==> src/rtl/if_fetch_unit.sv <==
// IF-stage fetch engine: owns the PC, talks to the L1 I-cache, applies delayed branch redirects and flushes.
// Optional feature macro: IF_ADDR_ALIGN_CHECK_EN (adds if_adel and misaligned-PC trapping).
module if_fetch_unit #(
  parameter logic [31:0] RESET_PC = 32'hBFC0_0000,
  parameter logic [31:0] NOP_INST = 32'h0000_0000
) (
  input  logic        clk,
  input  logic        rst,
  input  logic        stall,
  input  logic        flush,
  input  logic [31:0] flush_pc,
  input  logic        br_taken,
  input  logic [31:0] br_target,
  output logic        ic_req,
  output logic [31:0] ic_addr,
  input  logic        ic_ready,
  input  logic [31:0] ic_rdata,
  output logic [31:0] if_pc,
  output logic [31:0] if_inst,
  output logic        if_stall_req
`ifdef IF_ADDR_ALIGN_CHECK_EN
  ,
  output logic        if_adel
`endif
);

  typedef enum logic [0:0] {
    RUN   = 1'b0,
    DRAIN = 1'b1
  } state_t;

  state_t      state_q, state_next;
  logic [31:0] pc_q, pc_next;
  logic [31:0] tgt_q, tgt_next;
  logic        redir_pending_q, redir_pending_next;
  logic [31:0] redir_pc_q, redir_pc_next;
  logic        misalign;

`ifdef IF_ADDR_ALIGN_CHECK_EN
  logic adel_c;

  // Misaligned addresses are kept so the exception path can report them.
  function automatic logic [31:0] pc_load(input logic [31:0] a);
    return a;
  endfunction

  assign misalign = (pc_q[1:0] != 2'b00);
  assign if_adel  = adel_c;
`else
  // Without the alignment trap every PC load is word-aligned by construction.
  function automatic logic [31:0] pc_load(input logic [31:0] a);
    return {a[31:2], 2'b00};
  endfunction

  assign misalign = 1'b0;
`endif

  always_ff @(posedge clk) begin
    if (rst) begin
      state_q         <= RUN;
      pc_q            <= pc_load(RESET_PC);
      tgt_q           <= '0;
      redir_pending_q <= 1'b0;
      redir_pc_q      <= '0;
    end else begin
      state_q         <= state_next;
      pc_q            <= pc_next;
      tgt_q           <= tgt_next;
      redir_pending_q <= redir_pending_next;
      redir_pc_q      <= redir_pc_next;
    end
  end

  always_comb begin
    ic_req             = 1'b0;
`ifdef IF_ADDR_ALIGN_CHECK_EN
    ic_addr            = pc_q;
    adel_c             = 1'b0;
`else
    ic_addr            = {pc_q[31:2], 2'b00};
`endif
    if_pc              = '0;
    if_inst            = NOP_INST;
    if_stall_req       = 1'b0;
    state_next         = state_q;
    pc_next            = pc_q;
    tgt_next           = tgt_q;
    redir_pending_next = redir_pending_q;
    redir_pc_next      = redir_pc_q;

    case (state_q)
      RUN: begin
        if (misalign) begin
          // Faulting PC is parked with no cache request until a flush redirects it.
`ifdef IF_ADDR_ALIGN_CHECK_EN
          adel_c = 1'b1;
`endif
          if_pc = pc_q;
          if (flush) begin
            pc_next            = pc_load(flush_pc);
            redir_pending_next = 1'b0;
          end
        end else begin
          ic_req       = 1'b1;
          if_stall_req = ~ic_ready;
          if (ic_ready && !flush) begin
            if_pc   = pc_q;
            if_inst = ic_rdata;
          end

          if (flush) begin
            redir_pending_next = 1'b0;
            if (ic_ready) begin
              pc_next = pc_load(flush_pc);
            end else begin
              // A request is outstanding: it must complete at the same address first.
              tgt_next   = flush_pc;
              state_next = DRAIN;
            end
          end else if (ic_ready && !stall) begin
            if (br_taken) begin
              pc_next = pc_load(br_target);
            end else if (redir_pending_q) begin
              pc_next = pc_load(redir_pc_q);
            end else begin
              pc_next = pc_q + 32'd4;
            end
            redir_pending_next = 1'b0;
          end else if (br_taken) begin
            // Delay slot still in flight or held: remember the target for the next advance.
            redir_pending_next = 1'b1;
            redir_pc_next      = br_target;
          end
        end
      end

      DRAIN: begin
        ic_req       = 1'b1;
        if_stall_req = 1'b1;
        if (ic_ready) begin
          pc_next    = pc_load(flush ? flush_pc : tgt_q);
          state_next = RUN;
        end else if (flush) begin
          tgt_next = flush_pc;
        end
      end

      default: begin
        state_next = RUN;
      end
    endcase

    // Reset also kills any outstanding request presented to the cache.
    if (rst) begin
      ic_req       = 1'b0;
      if_pc        = '0;
      if_inst      = NOP_INST;
      if_stall_req = 1'b0;
`ifdef IF_ADDR_ALIGN_CHECK_EN
      adel_c       = 1'b0;
`endif
    end
  end

endmodule
==> config.mk <==
export PLATFORM = ihp-sg13g2
export DESIGN_NAME = if_fetch_unit
export DESIGN_NICKNAME = d
export VERILOG_FILES = /design/src/rtl/if_fetch_unit.sv
export SDC_FILE = /design/constraint.sdc
export NUM_CORES = 1
export LEC_CHECK = 0
export BUFFER_PORTS_ARGS = -buffer_cell sg13g2_buf_2
export CAP_MARGIN = 20
export CORE_UTILIZATION = 45
export DETAILED_ROUTE_END_ITERATION = 8
export GPL_ROUTABILITY_DRIVEN = 0
export PLACE_DENSITY = 0.7
export REMOVE_ABC_BUFFERS = 1
export SKIP_CTS_REPAIR_TIMING = 1
export SLEW_MARGIN = 20
export SYNTH_ARGS = -nofsm -noshare
export SYNTH_HDL_FRONTEND = slang
export SYNTH_SLANG_ARGS = --single-unit
export TNS_END_PERCENT = 50
==> constraint.sdc <==
create_clock -name clk -period 1.6 [get_ports clk]
set_input_delay 0 -clock clk [delete_from_list [all_inputs] [get_ports clk]]
set_output_delay 0 -clock clk [all_outputs]
set_load 0.05 [all_outputs]
# After elaboration in Yosys (flattened, before gate mapping)
# Cells that the tools add are included.
dict set report classes {
  addsub 1
  n_eq_ne 6
  n_mux 27
  n_bitwise 4
  n_reduce_logical 9
}
# operator count
set op_table {}
lappend op_table {{two-way mux 32 bit} 16}
lappend op_table {{one-hot mux 32 bit (2 select lines)} 2}
lappend op_table {{adder 32 x 3 -> 32 bit, second input constant} 1}
lappend op_table {{inequality test 2 bit, second input constant} 4}
lappend op_table {{two-way mux 1 bit} 7}
lappend op_table {{inequality test 3 bit, second input constant} 2}
lappend op_table {{AND reduction 3 bit} 2}
lappend op_table {{NOT 1 bit} 4}
lappend op_table {{one-hot mux 1 bit (2 select lines)} 2}
lappend op_table {{AND reduction 4 bit} 1}
lappend op_table {{nonzero test 3 bit} 1}
lappend op_table {{logical AND 1 bit} 2}
lappend op_table {{zero test 1 bit} 2}
lappend op_table {{AND reduction 2 bit} 1}
dict set report word_totals {
  register_bits 96
  input_bits 102
  output_inout_bits 98
}

# Depth between registers and ports, before layout
dict set report depth {
  depth_word 6
  depth_mapped 9
}

# Worst setup path before layout
# Ideal clock, no wire load.
dict set report synth_timing {
  kind {reg-to-reg}
  start {register pc_q[10]}
  end {register pc_q[31]}
  arrival_time_ps 1434
  path_slack_ps 47
  stages_incl_launch_ff 8
  path_buffers 2
  cell_sequence {dfrbpq_1 and4_1 buf_1 nand4_1 buf_1 nor4_1 mux2_1 a21o_1}
}
dict set report synth_between {
  elab_chain_len 6
}
# item line
set synth_rtl {}
lappend synth_rtl {{from (decl)} 33} ;# logic [31:0] pc_q, pc_next;
lappend synth_rtl {{from (signal assigned)} 61} ;# pc_q <= pc_load(RESET_PC);
lappend synth_rtl {{from (signal assigned)} 67} ;# pc_q <= pc_next;
lappend synth_rtl {{adder 32 x 3 -> 32 bit} 126} ;# pc_next = pc_q + 32'd4;
lappend synth_rtl {{two-way mux 32 bit} 123} ;# end else if (redir_pending_q) begin
lappend synth_rtl {{two-way mux 32 bit} 121} ;# if (br_taken) begin
lappend synth_rtl {{two-way mux 32 bit} 120} ;# end else if (ic_ready && !stall) begin
lappend synth_rtl {{two-way mux 32 bit} 111} ;# if (flush) begin
lappend synth_rtl {{one-hot mux 32 bit (2 select lines)} 91} ;# case (state_q)
# No other way between the ends. The select of a mux whose other input is x is not followed.
# A chain may end at the register's enable or synchronous reset.

# Final worst setup path
dict set report layout_timing {
  start {register pc_q[16]}
  end {register pc_q[26]}
}
# The elaborated chain is that of the path after synthesis.

==> run summary <==
Tapcells: 0
Area share of and/or/nand/nor cells after synthesis: 0.324
Register area: 4510 µm²
Final HPWL DP: 25.4 mm
Vias in the first global route: 6920
Seq pwr share: 0.504
Fill count: 1363
Worst Hold Endpoint: pc_q[5]
Period utilization: 0.939
Post-DR wirelength/cell: 25.7 µm
Global-route Metal2 utilization: 0.267
Worst ir drop on vdd: 0.00785 V
Xor-xnor portion of the synthesized cell area: 0.0141
RSZ-0062 raised after global routing: false
Drt initial violations: 464
Crit path largest cell delay: 0.38 ns
H-tree Lvls: 4
Post-synthesis sequential area ratio: 0.398
Clk pin slew, worst setup/hold paths: 0.03 ns
Drt pass-1 iters: 4
Top post-synthesis cells by area: dfrbpq_1, nand2_1, a21oi_1
Startpoint Class: flop
Reg2reg end: pc_q[26]
Outcome: finished, violations left
Die width: 194 µm
Diode count: 0
PortBufs: 191
Beginning of the worst hold path: br_taken
Max Freq: 665 MHz
Clk Latency, worst-skew pair: 0.31 ns
CP max-delay cell: nor4_1
DRT Wirelength: 32.5 mm
HP Class: input pin to flop
R2R Setup Slk: 0.1 ns
Nets: 1361
First-pass GRT wire length: 47.5 mm
Max clock buf depth: 2
Synth top area share: 0.398
Metal4 Track Usage GR: 0.00154
Arr. time, crit path: 1.69 ns
Commonest non-fill, non-tap cells in the layout: buf_2, nand2_1, buf_1
Most common cell after layout, fill and taps aside: buf_2
Vias/cell: 5.73
Combinational group share of total power: 0.156
Buf/Inv on CP: 0
Die span in y: 194 µm
DRT antenna net count: 0
Pleak: 628 nW
Worst slew pin tran: 0.378 ns
Fin. max-slew vios: 0
FP Rows: 41
Clock share of power: 0.340
Ys Warns: 1
I/O pin cnt: 200
Max_slew headroom: 0.849
Multi-input gate area: 5930 µm²
Setup Crit Path Kind: flop to flop
Starting density of the core: 0.462
Clk sinks: 92
RR Startpoint: pc_q[16]
Post-synthesis mux area share: 0.0128
Mapped Area: 11300 µm²
TritonCTS clock tree: done
Netlist cell types: 32
CP endpoint kind: flop
Final core utilization: 0.645
CTS Buf Count: 17
Sw Ratio: 0.217
P_int: 5.15 mW
PwrDens: 417 nW/µm²
Metal3 routed WL: 14.9 mm
Syn Area/Cell: 13.2 µm²
Metal3 Track Usage GR: 0.185
Metal4 WL: 1.40 mm
Final min period: 1.50 ns
Main combinational cell family by area after synthesis: simple AND/OR/NAND/NOR gates
Psw: 1.43 mW
Largest net degree at the start of global routing: 17
Final setup violation count: 0
Fraction of layout cells with a size suffix above 1: 0.178
Compound-Gate Fraction of Synth Area: 0.172
MaxCap Viol Count: 0
Hold Path Cell Cnt: 3
Critical path cell sequence: and4_1 > nand4_1 > nor4_1 > mux2_1 > a21o_1
Failing checks: fanout limit
Clk Tree Root Cell: buf_8
Initial antenna violation count: 0
DRC viols: 0
Area grow syn2layout: 39.5%
Crit-path leading delay family: simple AND/OR/NAND/NOR gates
Metal2 wire length: 16.1 mm
Synth area leader: dfrbpq_1
CP Depth: 5
Vias: 7230
GRT Total Usage: 0.111
Die area: 37500 µm²
#FFs+latches synth: 92
Critical Path Fanout Max: 5
GRT busiest layer: Metal2
Clk_skew: 0.00639 ns
R2R depth: 5
Congestion Overflow GR: 0
Synthesized instance count: 855
Hold Fails Final Rpt: 0
Max-fanout violation count: 1
Required time of the critical path: 1.79 ns
Final Power: 6.58 mW
Core area: 24500 µm²
[worst max path at each step]
stage	slack, ns	to	start
3_5_place_dp	0.14	pc_q[26]	pc_q[16]
6_report	0.1	pc_q[26]	pc_q[16]
3_3_place_gp	0.18	pc_q[26]	pc_q[16]
2_1_floorplan	-0.47	pc_q[25]	state_q
4_1_cts	-0.08	if_pc[25]	state_q
5_1_grt	0.02	pc_q[26]	pc_q[6]
[routing by layer]
metal / share of wire / up-vias
Metal5: 0.00083 / -
Metal4: 0.043 / 4
Metal3: 0.46 / 232
Metal2: 0.50 / 3304
Metal1: - / 3690
[sequential cells by signal (all words and copies together) (netlist names)]
signal and flops:
pc_q 30, state_q 1, tgt_q 30, redir_pc_q 30
redir_pending_q 1
[cells in the mapped netlist, drive strengths merged]
cell      n
a21o     12
a21oi   111
a221oi   11
a22oi    22
and2     71
and3      4
and4      6
buf      90
dfrbpq   92
inv      28
mux2      8
nand2   159
nand2b   10
nand3    24
nand3b    7
nand4    18
nor2     39
nor2b    18
nor3     38
nor4     19
o21ai    43
or2       7
or3       3
or4       2
tiehi     1
tielo     1
xnor2     5
xor2      6
[final cells by class]
| cell class | instances | area share |
|---|---|---|
| Timing Repair Buffer | 381 | 0.236 |
| Multi-Input combinational cell | 643 | 0.376 |
| Tie cell | 96 | 0.0441 |
| Inverter | 28 | 0.00965 |
| Sequential cell | 92 | 0.285 |
| Clock inverter | 4 | 0.00138 |
| Clock buffer | 17 | 0.0475 |
[tightest hold or removal path, stage by stage]
cell,delay [ns]
buf_2,0.11
a21oi_1,0.10
o21ai_1,0.06
[metrics by stage]
stage                     cell area [µm²]  hold WS (ns)  setup WS [ns]  TNS (ns)  cells
after floorplan                     11300        0.0527         -0.465    -10.73    859
after global placement              14000         0.177          0.177         0   1177
after detailed placement            14000         0.180          0.136         0   1177
after CTS                           14800        -0.163        -0.0802     -1.14   1198
after global routing                15800       0.00652         0.0206         0   1261
final                               15800        0.0102         0.0973         0   1261
[power groups by stage]
stage / sequential [mW] / clock [mW] / combinational, mW
after detailed placement: 3.34 / 0 / 0.915
after global placement: 3.34 / 0 / 0.905
final: 3.31 / 2.24 / 1.03
after floorplan: 3.44 / 0 / 0.393
after CTS: 3.31 / 2.27 / 0.919
after global routing: 3.32 / 2.36 / 1.12
[cells by family (layout without fill, tap and decap cells)]
group                     count (synthesis)  after routing
and+or+nand+nor                         425            425
buffers and inverters                   118            430
DFF                                      92             92
muxes                                     8              8
other                                     2             96
xor gates and xnor gates                 11             11
AOI/OAI and AO/OA                       199            199
No activity file was read; power rests on OpenSTA's default activity.
